<file path="src/rtl/glitcbus_pkg.sv">
// -----------------------------------------------------------------------------
// glitcbus_pkg
// Shared definitions for the GLITCBUS protocol: the transaction state
// encoding and the status bytes returned on GAD at the end of every
// transaction. Kept in one place so a GLITCBUS master can reuse them.
// -----------------------------------------------------------------------------
package glitcbus_pkg;

  // Transaction phases, in the order they occur on the wire.
  typedef enum logic [2:0] {
    ST_IDLE = 3'd0,  // waiting for a select falling edge
    ST_ADR1 = 3'd1,  // high address byte on GAD
    ST_WDAT = 3'd2,  // four write-data bytes, LSB first
    ST_WB   = 3'd3,  // WISHBONE cycle in flight
    ST_STAT = 3'd4,  // one status byte driven on GAD
    ST_RDAT = 3'd5,  // four read-data bytes driven, LSB first
    ST_DONE = 3'd6   // transaction over, waiting for select release
  } gb_state_e;

  // Status bytes seen by the GLITCBUS master.
  localparam logic [7:0] STATUS_OK   = 8'hA5;  // WISHBONE ack
  localparam logic [7:0] STATUS_ERR  = 8'hEE;  // WISHBONE err or rty
  localparam logic [7:0] STATUS_TMO  = 8'hE7;  // no termination in time
  localparam logic [7:0] STATUS_WAIT = 8'h00;  // still busy

  // Byte idx (0 = LSB) of a 32-bit word.
  function automatic logic [7:0] get_byte(input logic [31:0] word,
                                          input logic [1:0]  idx);
    return word[{idx, 3'b000} +: 8];
  endfunction

endpackage : glitcbus_pkg

</file>
<file path="src/rtl/glitcbus_slave.sv">
// -----------------------------------------------------------------------------
// glitcbus_slave
// Bridges the byte-wide GLITCBUS onto a 32-bit WISHBONE master port.
// A transaction is framed by gsel_b_i low: low address byte, high address
// byte, four write-data bytes (writes only), then one WISHBONE cycle. The
// slave then drives one status byte and, for a successful read, four
// read-data bytes back on GAD.
//
// Ports
//   clk_i, rst_i        single clock, synchronous active-high reset
//   gsel_b_i            active-low transaction select
//   grdwr_b_i           1 = read, 0 = write (taken on the first select cycle)
//   gad_i/gad_o/gad_oe_o split bidirectional GAD byte bus
//   cyc_o stb_o we_o adr_o dat_o sel_o   WISHBONE master request
//   dat_i ack_i err_i rty_i              WISHBONE master response
// -----------------------------------------------------------------------------
module glitcbus_slave #(
  parameter int TIMEOUT_CYCLES = 255
) (
  input  logic        clk_i,
  input  logic        rst_i,
  input  logic        gsel_b_i,
  input  logic        grdwr_b_i,
  input  logic [7:0]  gad_i,
  output logic [7:0]  gad_o,
  output logic        gad_oe_o,
  output logic        cyc_o,
  output logic        stb_o,
  output logic        we_o,
  output logic [15:0] adr_o,
  output logic [31:0] dat_o,
  output logic [3:0]  sel_o,
  input  logic [31:0] dat_i,
  input  logic        ack_i,
  input  logic        err_i,
  input  logic        rty_i
);

  import glitcbus_pkg::*;

  // The counter holds the index of the current WB cycle, so it must reach
  // TIMEOUT_CYCLES-1.
  localparam int              CNT_W    = (TIMEOUT_CYCLES > 1) ? $clog2(TIMEOUT_CYCLES) : 1;
  localparam logic [CNT_W-1:0] CNT_LAST = CNT_W'(TIMEOUT_CYCLES - 1);

  gb_state_e        state_q,  state_d;
  logic             rd_q,     rd_d;
  logic [15:0]      adr_q,    adr_d;
  logic [31:0]      dat_q,    dat_d;     // write data, then read data
  logic [1:0]       beat_q,   beat_d;
  logic [CNT_W-1:0] cnt_q,    cnt_d;
  logic [7:0]       status_q, status_d;
  logic             gsel_b_q, gsel_b_d;  // previous select, for edge detect

  // ---------------------------------------------------------------------------
  // State register
  // ---------------------------------------------------------------------------
  // NOTE: sequential state uses non-blocking assignments so every flop
  // samples the pre-edge value of every other flop, independent of order.
  always_ff @(posedge clk_i) begin
    if (rst_i) begin
      state_q  <= ST_IDLE;
      rd_q     <= 1'b0;
      adr_q    <= '0;
      dat_q    <= '0;
      beat_q   <= '0;
      cnt_q    <= '0;
      status_q <= STATUS_WAIT;
      // Treated as "select was low" so a select held low through reset
      // release cannot start a transaction without a fresh falling edge.
      gsel_b_q <= 1'b0;
    end else begin
      state_q  <= state_d;
      rd_q     <= rd_d;
      adr_q    <= adr_d;
      dat_q    <= dat_d;
      beat_q   <= beat_d;
      cnt_q    <= cnt_d;
      status_q <= status_d;
      gsel_b_q <= gsel_b_d;
    end
  end

  // ---------------------------------------------------------------------------
  // Next-state logic
  // ---------------------------------------------------------------------------
  always_comb begin
    // NOTE: every signal gets its hold value first; a path that forgets to
    // assign one would otherwise infer a latch.
    state_d  = state_q;
    rd_d     = rd_q;
    adr_d    = adr_q;
    dat_d    = dat_q;
    beat_d   = beat_q;
    cnt_d    = cnt_q;
    status_d = status_q;
    gsel_b_d = gsel_b_i;

    if (state_q == ST_IDLE) begin
      if (!gsel_b_i && gsel_b_q) begin
        rd_d     = grdwr_b_i;
        adr_d    = {8'h00, gad_i};
        dat_d    = '0;
        beat_d   = '0;
        cnt_d    = '0;
        status_d = STATUS_WAIT;
        state_d  = ST_ADR1;
      end
    end else if (gsel_b_i) begin
      // Select released: a normal exit from DONE, an abort anywhere else.
      // A WISHBONE response arriving later is ignored because IDLE never
      // looks at the response inputs.
      state_d = ST_IDLE;
    end else begin
      unique case (state_q)
        ST_ADR1: begin
          adr_d[15:8] = gad_i;
          beat_d      = '0;
          cnt_d       = '0;
          state_d     = rd_q ? ST_WB : ST_WDAT;
        end

        ST_WDAT: begin
          dat_d[{beat_q, 3'b000} +: 8] = gad_i;
          beat_d = beat_q + 2'd1;
          if (beat_q == 2'd3) begin
            cnt_d   = '0;
            state_d = ST_WB;
          end
        end

        ST_WB: begin
          // ack wins over err/rty; a termination on the final allowed
          // cycle still beats the timeout.
          if (ack_i) begin
            status_d = STATUS_OK;
            if (rd_q) dat_d = dat_i;
            state_d = ST_STAT;
          end else if (err_i || rty_i) begin
            status_d = STATUS_ERR;
            state_d  = ST_STAT;
          end else if (cnt_q == CNT_LAST) begin
            status_d = STATUS_TMO;
            state_d  = ST_STAT;
          end else begin
            cnt_d = cnt_q + 1'b1;
          end
        end

        ST_STAT: begin
          beat_d  = '0;
          state_d = (rd_q && status_q == STATUS_OK) ? ST_RDAT : ST_DONE;
        end

        ST_RDAT: begin
          beat_d = beat_q + 2'd1;
          if (beat_q == 2'd3) state_d = ST_DONE;
        end

        default: ;  // ST_DONE waits for select release, handled above
      endcase
    end
  end

  // ---------------------------------------------------------------------------
  // Outputs, decoded from registered state only
  // ---------------------------------------------------------------------------
  always_comb begin
    gad_o    = 8'h00;
    gad_oe_o = 1'b0;
    cyc_o    = 1'b0;
    stb_o    = 1'b0;
    we_o     = 1'b0;
    adr_o    = '0;
    dat_o    = '0;
    sel_o    = '0;

    unique case (state_q)
      ST_WB: begin
        cyc_o = 1'b1;
        stb_o = 1'b1;
        we_o  = !rd_q;
        sel_o = 4'hF;
        adr_o = adr_q;
        dat_o = dat_q;
        // The first WB cycle is the GAD turnaround: the master has just
        // stopped driving, so the slave stays off the bus for one cycle.
        if (cnt_q != '0) begin
          gad_oe_o = 1'b1;
          gad_o    = STATUS_WAIT;
        end
      end

      ST_STAT: begin
        gad_oe_o = 1'b1;
        gad_o    = status_q;
      end

      ST_RDAT: begin
        gad_oe_o = 1'b1;
        gad_o    = get_byte(dat_q, beat_q);
      end

      default: ;
    endcase
  end

endmodule : glitcbus_slave

</file>
<file path="config.mk">
export PLATFORM = asap7
export DESIGN_NAME = glitcbus_slave
export DESIGN_NICKNAME = d
export VERILOG_FILES = /design/src/rtl/glitcbus_pkg.sv /design/src/rtl/glitcbus_slave.sv
export SDC_FILE = /design/constraint.sdc
export NUM_CORES = 1
export LEC_CHECK = 0
export BUFFER_PORTS_ARGS = -buffer_cell BUFx4_ASAP7_75t_R
export CAP_MARGIN = 10
export CORE_MARGIN = 2
export CORE_UTILIZATION = 42
export CORNER = BC
export DETAILED_ROUTE_END_ITERATION = 12
export PLACE_DENSITY = 0.68
export SLEW_MARGIN = 20
export SYNTH_ARGS = -nofsm -noshare
export SYNTH_HDL_FRONTEND = slang
export SYNTH_SLANG_ARGS = --single-unit
</file>
<file path="constraint.sdc">
# times in ps, capacitances in fF
create_clock -name clk_i -period 200 [get_ports clk_i]
set_input_delay 20 -clock clk_i [delete_from_list [all_inputs] [get_ports clk_i]]
set_output_delay 20 -clock clk_i [all_outputs]
set_load 1 [all_outputs]
</file>
==> key figures, run 1 <==
Outcome
  • Status: finished with violations
  • Failing checks: setup timing

STA
  • Slew Limit Headroom: 77.38%
  • PnR worst setup slack: -37.47 ps
  • Final-report hold violation count: 0
  • Fmax: 4211 MHz
  • Worst Max-Slew Pin Slew: 72.39 ps
  • Endpoints failing setup: 78
  • Setup Skew: 3.154 ps
  • RSZ-0062 raised after global routing: yes
  • Tcrit/Tclk final: 118.7%
  • Final critical-path required period: 237.5 ps
  • Slew Limit Fails: 0
  • Setup TNS: -828.9 ps

Pwr
  • Leakage power: 71.53 nW
  • Clock power frac: 16.9%
  • Switch Pwr: 1.085 mW
  • Peak VDD IR: 10.54 mV
  • Pwr per Cell Area: 31,700 mW/mm2
  • Sequential share of power: 31.3%
  • P_int: 1.753 mW
  • Combinational share of power: 51.7%
  • Sw Share: 38.23%
  • Tot Pwr: 2.838 mW

Global routing
  • Gr usage total: 8.631%
  • Global-route wire length before repair: 2872 um
  • Largest net degree at the start of global routing: 57
  • Grt total ovfl: 0
  • Vias in the first global route: 5,262

Cells and area
  • Post-route cell area: 89.52 um2
  • Register area: 19.57 um2
  • Filler cells: 713
  • Post-route core utilization: 62.30%
  • Commonest cells after routing, fill and taps aside: BUFx6f, NAND2x1, DFFHQNx1
  • Area grow syn2layout: 44.00%
  • Most common cell after layout, fill and taps aside: BUFx6f
  • Antenna Cells: 0
  • Nets: 715
  • Share of layout cells above drive strength 1: 53.34%
  • Area of the multi-input gates: 39.23 um2

Clock network
  • Clock root cell: BUFx4
  • Skew-Pair Late Insertion Delay: 48 ps
  • CTS Sinks: 67
  • Clk buf depth: 2
  • Num CTS Buffers: 9
  • CTS tree: done
  • H-tree level count: 3
  • Reg clk slew, reported paths: 18 ps

Detailed routing
  • Final ANT Viol Nets: 0
  • DRT Pass-1 Iters: 4
  • Iteration-0 DRC Markers: 219
  • DR vias: 5,853
  • Via density per instance: 7.691
  • Residual DRC: 0
  • Post-DR wirelength/cell: 2.568 um
  • Final WL: 1954 um

Place
  • Dpl ws: -4.099 ps
  • IO buf count: 110
  • DPL Wire Length: 1384 um
  • Placer Congestion: 0.5821
  • Area after DPL: 75.52 um2

Synth
  • Yosys reg bits: 67
  • Post-Syn Nets: 554
  • Synth Area per Inst: 0.1226 um2
  • Synth unique cells: 32
  • Sequential-to-total area share from yosys stat: 31.43%
  • Mapped Area: 62.17 um2
  • Cells after Synth: 507
  • Yosys warns: 1

Floorplan
  • Core Region: 143.7 um2
  • I/O pin total: 111
  • Die width: 16.17 um
  • Area of the die: 261.3 um2
  • Initial Utilization: 43.26%
  • Die height: 16.17 um
  • FP Rows: 44

Critical path
  • CP required: 180 ps
  • Class of the most critical setup path: flip-flop to output port
  • Worst setup EP type: output port
  • Cell mode on critical path: BUFx6f
  • CP max-delay cell: DFFHQNx2
  • Max incr delay on CP: 51 ps
  • CP startpoint kind: flip-flop
  • Peak fanout along the critical path: 6
  • Arrival @ worst endpoint: 217 ps
  • Crit path cell chain: BUFx6f, BUFx6f, NAND2x1, OA211x2, OR3x1, AND3x1, BUFx4f

Run
  • Max Cap Violations: 0

Hold path
  • Worst hold path type: primary input to flip-flop
-- Yosys cell counts --
cell type	n	area, um2
AND2x2	6	0.5249
AND3x1	37	3.237
AND4x1	3	0.3062
AND5x1	3	0.3499
AO21x1	19	1.662
AO221x1	4	0.5832
AO31x2	2	0.4666
AO32x1	33	3.849
AOI21x1	4	0.4666
AOI221x1	1	0.2041
BUFx12f	4	1.050
BUFx2	38	2.770
BUFx4f	1	0.1166
BUFx6f	7	1.021
DFFHQNx1	67	19.54
INVx1	29	1.268
INVx2	1	0.05832
NAND2x1	76	6.648
NAND2x2	1	0.1458
NOR2x1	48	4.199
NOR3x1	1	0.1604
OA211x2	61	7.115
OA21x2	14	1.429
OA31x2	1	0.2187
OA33x2	1	0.1458
OAI21x1	6	0.6998
OAI22x1	5	0.7290
OR2x2	9	0.7873
OR3x1	11	0.9623
OR3x2	1	0.1021
OR4x1	11	1.123
OR5x1	2	0.2333
-- sequential cells by signal, indices dropped and copies added (netlist names) --
signal / flops
status_q: 4
beat_q: 2
dat_q: 32
state_q: 3
gsel_b_q: 1
adr_q: 16
cnt_q: 8
rd_q: 1
-- power by group through the flow --
stage	Sequential (mW)	Clock, mW	Combinational (mW)
after floorplan	0.866	0	1.06
after global placement	0.883	0	1.20
after detailed placement	0.884	0	1.21
after CTS	0.885	0.479	1.38
after global routing	0.896	0.493	1.52
final	0.889	0.481	1.47
-- critical path: cells and delay by family, from the launching register on --
kind                   cells  cell delay [ps]
AND/OR/NAND/NOR            3               42
flip-flops                 1               51
AO/OA/AOI/OAI              1               27
buffers and inverters      3               47
-- worst paths after layout --
kind,cells after the start,slack [ps],start,endpoint
worst max-delay path,7,-37,beat_q[0],gad_o[6]
worst min-delay path,2,3,gad_i[3],adr_q[3]
worst max register to register,9,-7,beat_q[0],cnt_q[7]
worst min register to register,1,37,status_q[3],status_q[3]
-- metal layers --
| layer | vias up | share of wire (%) | GRT usage [%] | routed length (um) |
|---|---|---|---|---|
| M7 | - | 0 | 0 | 0 |
| M6 | 0 | 0 | 0 | 0 |
| M5 | 0 | 3.2 | 2.107 | 62 |
| M4 | 71 | 15 | 4.963 | 293 |
| M3 | 474 | 49 | 17.28 | 960 |
| M2 | 3148 | 33 | 17.63 | 637 |
| M1 | 2160 | - | - | - |
-- metrics by stage --
step	hold WS, ps	instances
after floorplan	15.04	507
after global placement	35.63	698
after detailed placement	36.27	698
after CTS	0.08853	745
after global routing	-0.02654	761
final	2.707	761
-- cell families after synthesis --
family	share of synthesized area, %
flip-flops	31.43
buffers and inverters	10.11
AND/OR/NAND/NOR	30.21
AO/OA/AOI/OAI	28.26
-- timing repair --
action / CTS / global route
setup buffers: 19 / 9
endpoints found under the hold margin: 8 / 6
pin swaps: 17 / 23
cloned: 4 / 3
resized for setup: 173 / 50
hold buffers: 8 / 6
setup endpoints to repair: 67 / 118
-- layout make-up --
cell class / count / share of cell area, %
inverter: 30 / 1.564
sequential: 67 / 21.86
timing repair buffer: 199 / 27.36
clock buffer: 12 / 2.036
tap: 88 / 2.866
multi-input combinational: 361 / 43.83
clock inverter: 4 / 0.4886
No activity file was read; power rests on OpenSTA's default activity.
==> run 2: changes to the inputs <==
ABC_AREA = 1   (was default)
PLACE_DENSITY = 0.67   (was 0.68)
==> key figures, run 2 <==
Synth
  • Dominant cell type by area after synthesis: DFFHQNx1 (unchanged)
  • Yosys warns: 1 (unchanged)
  • Compound-Gate Fraction of Synth Area: 31.35% (was 28.26%)
  • Synth Flop Type: DFFHQNx1 (unchanged)
  • Share of the synthesized area in the top cell type: 26.98% (was 31.43%)
  • Post-Syn Nets: 653 (was 554)
  • Main combinational cell family by area after synthesis: compound AO/OA/AOI/OAI gates (was simple AND/OR/NAND/NOR gates)
  • Sequential-to-total area share from yosys stat: 26.98% (was 31.43%)
  • Yosys reg bits: 67 (unchanged)
  • Top post-synthesis cells by count: INVx1, NOR2x1, DFFHQNx1, AOI21x1, AO21x1 (was NAND2x1, DFFHQNx1, OA211x2, NOR2x1, BUFx2)
  • Asr flop ratio synth: 0% (unchanged)
  • Top post-synthesis cells by area: DFFHQNx1, AOI21x1, NOR2x1 (was DFFHQNx1, OA211x2, NAND2x1)
  • Adder-cell area share of the yosys netlist: 0% (unchanged)
  • Post-synthesis simple-gate area fraction: 29.60% (was 30.21%)
  • Mapped Area: 72.42 um2 (was 62.17 um2)
  • Most common cell in the netlist: INVx1 (was NAND2x1)
  • Cells after Synth: 606 (was 507)
  • Synth unique cells: 31 (was 32)
  • Synth Area per Inst: 0.1195 um2 (was 0.1226 um2)
  • XOR/XNOR Fraction of Synth Area: 0.6644% (was 0%)

STA
  • Slew Limit Fails: 0 (unchanged)
  • Endpoints failing setup: 119 (was 78)
  • Final critical-path required period: 231.9 ps (was 237.5 ps)
  • Worst Max-Slew Pin Slew: 90.68 ps (was 72.39 ps)
  • Final-report hold violation count: 0 (unchanged)
  • Tcrit/Tclk final: 116.0% (was 118.7%)
  • PnR worst setup slack: -31.94 ps (was -37.47 ps)
  • Fmax: 4311 MHz (was 4211 MHz)
  • Setup Skew: 3.285 ps (was 3.154 ps)
  • Slew Limit Headroom: 71.66% (was 77.38%)
  • RSZ-0062 raised after global routing: yes (unchanged)

Place
  • IO buf count: 110 (unchanged)
  • Area after DPL: 87.09 um2 (was 75.52 um2)
  • Placer Congestion: 0.5541 (was 0.5821)
  • DPL Wire Length: 1487 um (was 1384 um)

Floorplan
  • Initial Utilization: 42.76% (was 43.26%)
  • I/O pin total: 111 (unchanged)
  • Area of the die: 293.5 um2 (was 261.3 um2)
  • FP Rows: 48 (was 44)
  • Die height: 17.13 um (was 16.17 um)
  • Die width: 17.13 um (was 16.17 um)
  • Core Region: 169.4 um2 (was 143.7 um2)

Global routing
  • Vias in the first global route: 5,842 (was 5,262)
  • Gr usage total: 8.372% (was 8.631%)
  • Grt total ovfl: 0 (unchanged)
  • Largest net degree at the start of global routing: 23 (was 57)
  • Global-route wire length before repair: 3177 um (was 2872 um)

Detailed routing
  • Iteration-0 DRC Markers: 92 (was 219)
  • WL M3: 1027 um (was 960 um)
  • DR vias: 6,273 (was 5,853)
  • DRT Pass-1 Iters: 6 (was 4)
  • Residual DRC: 0 (unchanged)
  • Final ANT Viol Nets: 0 (unchanged)
  • Final WL: 2118 um (was 1954 um)
  • Wl on M2: 771 um (was 637 um)
  • Post-DR wirelength/cell: 2.310 um (was 2.568 um)
  • Via density per instance: 6.841 (was 7.691)
  • Wire length on M4: 226 um (was 293 um)

Clock network
  • H-tree level count: 3 (unchanged)
  • Skew-Pair Late Insertion Delay: 48 ps (about the same)
  • CTS Sinks: 67 (unchanged)
  • Clk buf depth: 2 (unchanged)
  • CTS tree: done (unchanged)
  • Reg clk slew, reported paths: 18 ps (about the same)
  • Num CTS Buffers: 9 (unchanged)
  • Clock root cell: BUFx4 (unchanged)

Critical path
  • CP startpoint kind: flip-flop (unchanged)
  • Crit path cell chain: INVx3, NOR2x2, BUFx6f, AO22x2, OA21x2, AO21x1, BUFx4f (was BUFx6f, BUFx6f, NAND2x1, OA211x2, OR3x1, AND3x1, BUFx4f)
  • CP max-delay cell: DFFHQNx2 (unchanged)
  • Max incr delay on CP: 56 ps (was 51 ps)
  • R2r startpoint: state_q[2] (was beat_q[0])
  • FF-to-FF setup slack: -29 ps (was -7 ps)
  • CP Launch Point: beat_q[1] (was beat_q[0])
  • Worst setup EP type: output port (unchanged)
  • Class of the most critical setup path: flip-flop to output port (unchanged)
  • Peak fanout along the critical path: 5 (was 6)
  • Arrival @ worst endpoint: 212 ps (was 217 ps)
  • CP required: 180 ps (about the same)

Cells and area
  • Area grow syn2layout: 50.69% (was 44.00%)
  • Biggest regs: dat_q (32), adr_q (16), cnt_q (8) (unchanged)
  • Most common cell after layout, fill and taps aside: BUFx6f (unchanged)
  • Commonest cells after routing, fill and taps aside: BUFx6f, INVx1, AOI21x1 (was BUFx6f, NAND2x1, DFFHQNx1)
  • Nets: 863 (was 715)
  • Antenna Cells: 0 (unchanged)
  • Largest reg by FF count: dat_q (unchanged)
  • Post-route core utilization: 64.44% (was 62.30%)
  • Share of layout cells above drive strength 1: 49.33% (was 53.34%)
  • Max reg flops: 32 (unchanged)
  • Post-route cell area: 109.1 um2 (was 89.52 um2)

Pwr
  • P_int: 0.9578 mW (was 1.753 mW)
  • Sequential share of power: 37.4% (was 31.3%)
  • Peak VDD IR: 4.013 mV (was 10.54 mV)
  • Tot Pwr: 1.477 mW (was 2.838 mW)
  • Combinational share of power: 35.1% (was 51.7%)
  • Leakage power: 87.53 nW (was 71.53 nW)
  • Pwr per Cell Area: 13,540 mW/mm2 (was 31,700 mW/mm2)
  • Sw Share: 35.16% (was 38.23%)
  • Switch Pwr: 0.5193 mW (was 1.085 mW)
  • Clock power frac: 27.5% (was 16.9%)

Outcome
  • Status: finished with violations (unchanged)
  • Failing checks: setup timing (unchanged)

Hold path
  • Hold path startpoint: gad_i[6] (was gad_i[3])
  • Worst hold path type: primary input to flip-flop (unchanged)

Run
  • Max Cap Violations: 0 (unchanged)
==> run 2: cell types whose count changed in the layout (fill, tap and decap cells not counted), moves of 36 or more <==
cell,delta
AO21x1,+36
NAND2x1,-46
AOI21x1,+59
NAND3x1,+38
INVx1,+53
OA211x2,-59
==> run 2: worst paths after layout <==
| kind | to | depth (start not counted) |
|---|---|---|
| hold / removal | adr_q[6] | 3 |
| setup reg to reg | dat_q[27] | 10 |
| setup / recovery | gad_o[3] | 7 |
| hold reg to reg | adr_q[9] | 2 |
==> run 2: area by class of cell <==
type                    instances  area [um2]
clock inverters                 4      0.3645
flip-flops and latches         67       19.61
well taps                      96       2.799
inverters                      94       4.505
clock buffers                  12       1.502
multi-input cells             405       49.48
fillers                       789       60.23
repair buffers                239       30.87
==> run 2: timing repair <==
action | in CTS | in global routing
resized for setup | 239 | 71
setup endpoints to repair | 101 | 119
gates cloned | 12 | 4
hold buffers | 7 | 0
endpoints found under the hold margin | 11 | 0
setup buffers | 47 | 23
pin swaps | 42 | 23
==> run 2: logic make-up after synthesis <==
group,Yosys count
compound gates,200
xor+xnor,3
buf+inv,136
flops,67
simple gates,200
==> run 2: critical path: cells and delay by family (launching register included) <==
kind            cells  cell delay [ps]
flops               1               56
buf+inv             3               42
simple gates        1               11
compound gates      3               52
==> run 2: power by group through the flow <==
| stage | Clock (mW) | Sequential [mW] | Combinational [mW] |
|---|---|---|---|
| floorplan | 0 | 0.562 | 0.292 |
| global placement | 0 | 0.567 | 0.362 |
| detailed placement | 0 | 0.568 | 0.365 |
| CTS | 0.407 | 0.550 | 0.480 |
| global route | 0.422 | 0.552 | 0.532 |
| finish | 0.406 | 0.552 | 0.519 |
==> run 2: through the flow <==
stage	TNS (ps)	worst slack [ps]	instances	hold WS [ps]
after floorplan	0	6.319	606	27.68
after global placement	-0.1074	-0.1074	813	45.98
after detailed placement	-40.41	-4.107	813	45.39
after CTS	-2056	-33.78	892	1.614
after global routing	-2987	-38.55	917	1.457
final	-2359	-31.94	917	4.366
==> run 2: layer usage <==
metal	GRT usage (%)	vias to the layer above	part of all wire, %
M1	-	2419	-
M2	18.13	3347	36
M3	16.37	424	48
M4	3.037	83	11
M5	3.198	0	4.3
M6	0	0	0
M7	0	-	0
==> run 3: changes to the inputs <==
CORE_ASPECT_RATIO = 0.5   (was default)
CTS_BUF_LIST = BUFx8_ASAP7_75t_R   (was default)
==> key figures, run 3 (synthesis gave the netlist of run 2 again) <==
Clock network
  • Reg clk slew, reported paths: 14 ps (was 18 ps)
  • Clock root cell: BUFx8 (was BUFx4)
  • CTS Sinks: 67 (unchanged)
  • Clk buf depth: 2 (unchanged)
  • CTS tree: done (unchanged)
  • Num CTS Buffers: 9 (unchanged)
  • H-tree level count: 3 (unchanged)
  • Skew-Pair Late Insertion Delay: 41 ps (was 48 ps)

Cells and area
  • Nets: 861 (was 863)
  • Most common cell after layout, fill and taps aside: INVx1 (was BUFx6f)
  • Share of layout cells above drive strength 1: 45.54% (was 49.33%)
  • Final Non-Filler Cells: 885 (was 917)
  • Largest reg by FF count: dat_q (unchanged)
  • Antenna Cells: 0 (unchanged)
  • Area grow syn2layout: 46.47% (was 50.69%)
  • Biggest regs: dat_q (32), adr_q (16), cnt_q (8) (unchanged)
  • Max reg flops: 32 (unchanged)
  • Commonest cells after routing, fill and taps aside: INVx1, BUFx6f, BUFx3 (was BUFx6f, INVx1, AOI21x1)

Pwr
  • Sw Share: 35.60% (was 35.16%)
  • Combinational share of power: 32.7% (was 35.1%)
  • Sequential share of power: 36.4% (was 37.4%)
  • Leakage power: 86.02 nW (was 87.53 nW)
  • Peak VDD IR: 5.237 mV (was 4.013 mV)
  • Switch Pwr: 0.5366 mW (was 0.5193 mW)
  • Clock power frac: 30.8% (was 27.5%)
  • P_int: 0.9707 mW (was 0.9578 mW)
  • Pwr per Cell Area: 14,210 mW/mm2 (was 13,540 mW/mm2)

STA
  • Slew Limit Fails: 0 (unchanged)
  • Final-report hold violation count: 0 (unchanged)
  • Tcrit/Tclk final: 112.6% (was 116.0%)
  • Setup TNS: -1521 ps (was -2359 ps)
  • Worst Max-Slew Pin Slew: 102.1 ps (was 90.68 ps)
  • RSZ-0062 raised after global routing: yes (unchanged)
  • Slew Limit Headroom: 68.08% (was 71.66%)
  • Fmax: 4440 MHz (was 4311 MHz)
  • Endpoints failing setup: 112 (was 119)
  • Final critical-path required period: 225.2 ps (was 231.9 ps)
  • Setup Skew: 2.514 ps (was 3.285 ps)
  • PnR worst setup slack: -25.23 ps (was -31.94 ps)

Detailed routing
  • Via density per instance: 7.157 (was 6.841)
  • Post-DR wirelength/cell: 2.410 um (was 2.310 um)
  • Wire length on M4: 232 um (was 226 um)
  • Residual DRC: 0 (unchanged)
  • WL M3: 1000 um (was 1027 um)
  • Final ANT Viol Nets: 0 (unchanged)
  • Wl on M2: 815 um (was 771 um)
  • Iteration-0 DRC Markers: 93 (was 92)
  • DR vias: 6,334 (was 6,273)
  • DRT Pass-1 Iters: 4 (was 6)
  • Final WL: 2133 um (was 2118 um)

Critical path
  • Arrival @ worst endpoint: 205 ps (was 212 ps)
  • Worst setup EP type: output port (unchanged)
  • CP max-delay cell: DFFHQNx2 (unchanged)
  • CP startpoint kind: flip-flop (unchanged)
  • Max incr delay on CP: 52 ps (was 56 ps)
  • Class of the most critical setup path: flip-flop to output port (unchanged)
  • Peak fanout along the critical path: 6 (was 5)
  • Crit path cell chain: BUFx6f, NOR2x2, INVx5, BUFx12f, OAI22x1, OA21x2, AO21x1, BUFx4f (was INVx3, NOR2x2, BUFx6f, AO22x2, OA21x2, AO21x1, BUFx4f)
  • CP required: 180 ps (about the same)

Run
  • Max Cap Violations: 0 (unchanged)

Global routing
  • Gr usage total: 8.017% (was 8.372%)
  • Grt total ovfl: 0 (unchanged)
  • Global-route wire length before repair: 3074 um (was 3177 um)
  • Largest net degree at the start of global routing: 33 (was 23)
  • Vias in the first global route: 5,700 (was 5,842)

Floorplan
  • Area of the die: 299.8 um2 (was 293.5 um2)
  • Initial Utilization: 44.01% (was 42.76%)
  • Core Region: 164.6 um2 (was 169.4 um2)
  • Die width: 22.57 um (was 17.13 um)
  • FP Rows: 33 (was 48)
  • Die height: 13.29 um (was 17.13 um)
  • I/O pin total: 111 (unchanged)

Outcome
  • Failing checks: setup timing (unchanged)
  • Status: finished with violations (unchanged)

Hold path
  • Worst hold path type: primary input to flip-flop (unchanged)

Place
  • IO buf count: 110 (unchanged)
  • DPL Wire Length: 1508 um (was 1487 um)
  • Placer Congestion: 0.5750 (was 0.5541)
  • Placed Cells: 796 (was 813)
-- run 3: changes by cell type in the layout (fill, tap and decap cells not counted), moves of 3 or more --
cell / before / now
AO22x1: 2 / 8
AO22x2: 9 / 3
BUFx2: 7 / 2
BUFx3: 61 / 69
BUFx4f: 13 / 19
BUFx6f: 92 / 71
BUFx8: 0 / 9
INVx4: 0 / 3
NAND2x1: 26 / 29
NAND2x2: 20 / 17
NOR2x1: 26 / 45
NOR2x2: 59 / 39
-- run 3: worst paths after layout --
kind                    from           to  slack, ps  cells after the start
setup / recovery   beat_q[0]     gad_o[7]        -25                      8
hold / removal         ack_i  status_q[6]          7                      3
setup reg to reg  state_q[1]     adr_q[8]        -19                     12
hold reg to reg    adr_q[14]    adr_q[14]         50                      2
-- run 3: final cells by class --
| type | instances | area, um2 |
|---|---|---|
| inverter | 94 | 4.520 |
| multi-input combinational | 403 | 47.73 |
| timing repair buffer | 239 | 30.08 |
| sequential | 67 | 19.58 |
| fill | 770 | 58.48 |
| clock inverter | 7 | 0.6561 |
| tap | 66 | 1.925 |
| clock buffer | 9 | 1.575 |
-- run 3: repair_timing --
action,4_1_cts,5_1_grt
hold buffers,1,0
setup buffers,35,31
setup endpoints to repair,64,126
cloned,3,9
pin swaps,15,58
hold endpoints to repair,1,0
resized for setup,105,139
-- run 3: critical path, delay by kind of cell (launching register included) --
kind | cells | cell delay (ps)
AOI/OAI and AO/OA | 3 | 45
buffers and inverters | 4 | 52
DFF | 1 | 52
and+or+nand+nor | 1 | 11
-- run 3: power by group through the flow --
stage	Sequential (mW)	Combinational, mW	Clock (mW)
5_1_grt	0.550	0.507	0.482
4_1_cts	0.548	0.416	0.465
2_1_floorplan	0.562	0.292	0
3_5_place_dp	0.566	0.394	0
6_report	0.549	0.493	0.465
3_3_place_gp	0.566	0.393	0
-- run 3: per-stage QoR --
step                      cell area [um2]  setup WS, ps  total power, mW  hold WS (ps)  utilization, %
after floorplan                     72.42         6.319           0.8539         27.68               -
after global placement              87.76        -1.443           0.9582         42.77           53.33
after detailed placement            87.76        -1.783           0.9594         43.18           53.33
after CTS                           97.32        -23.62            1.430         6.168           59.14
after global routing                106.1        -29.66            1.539         6.627           64.46
final                               106.1        -25.23            1.507         7.191           64.46
-- run 3: layer usage --
layer	global-route usage (%)	vias up	part of all wire [%]
M1	-	2411	-
M2	18.09	3411	38
M3	15.39	421	47
M4	3.307	91	11
M5	2.302	0	3.9
M6	0	0	0
M7	0	-	0
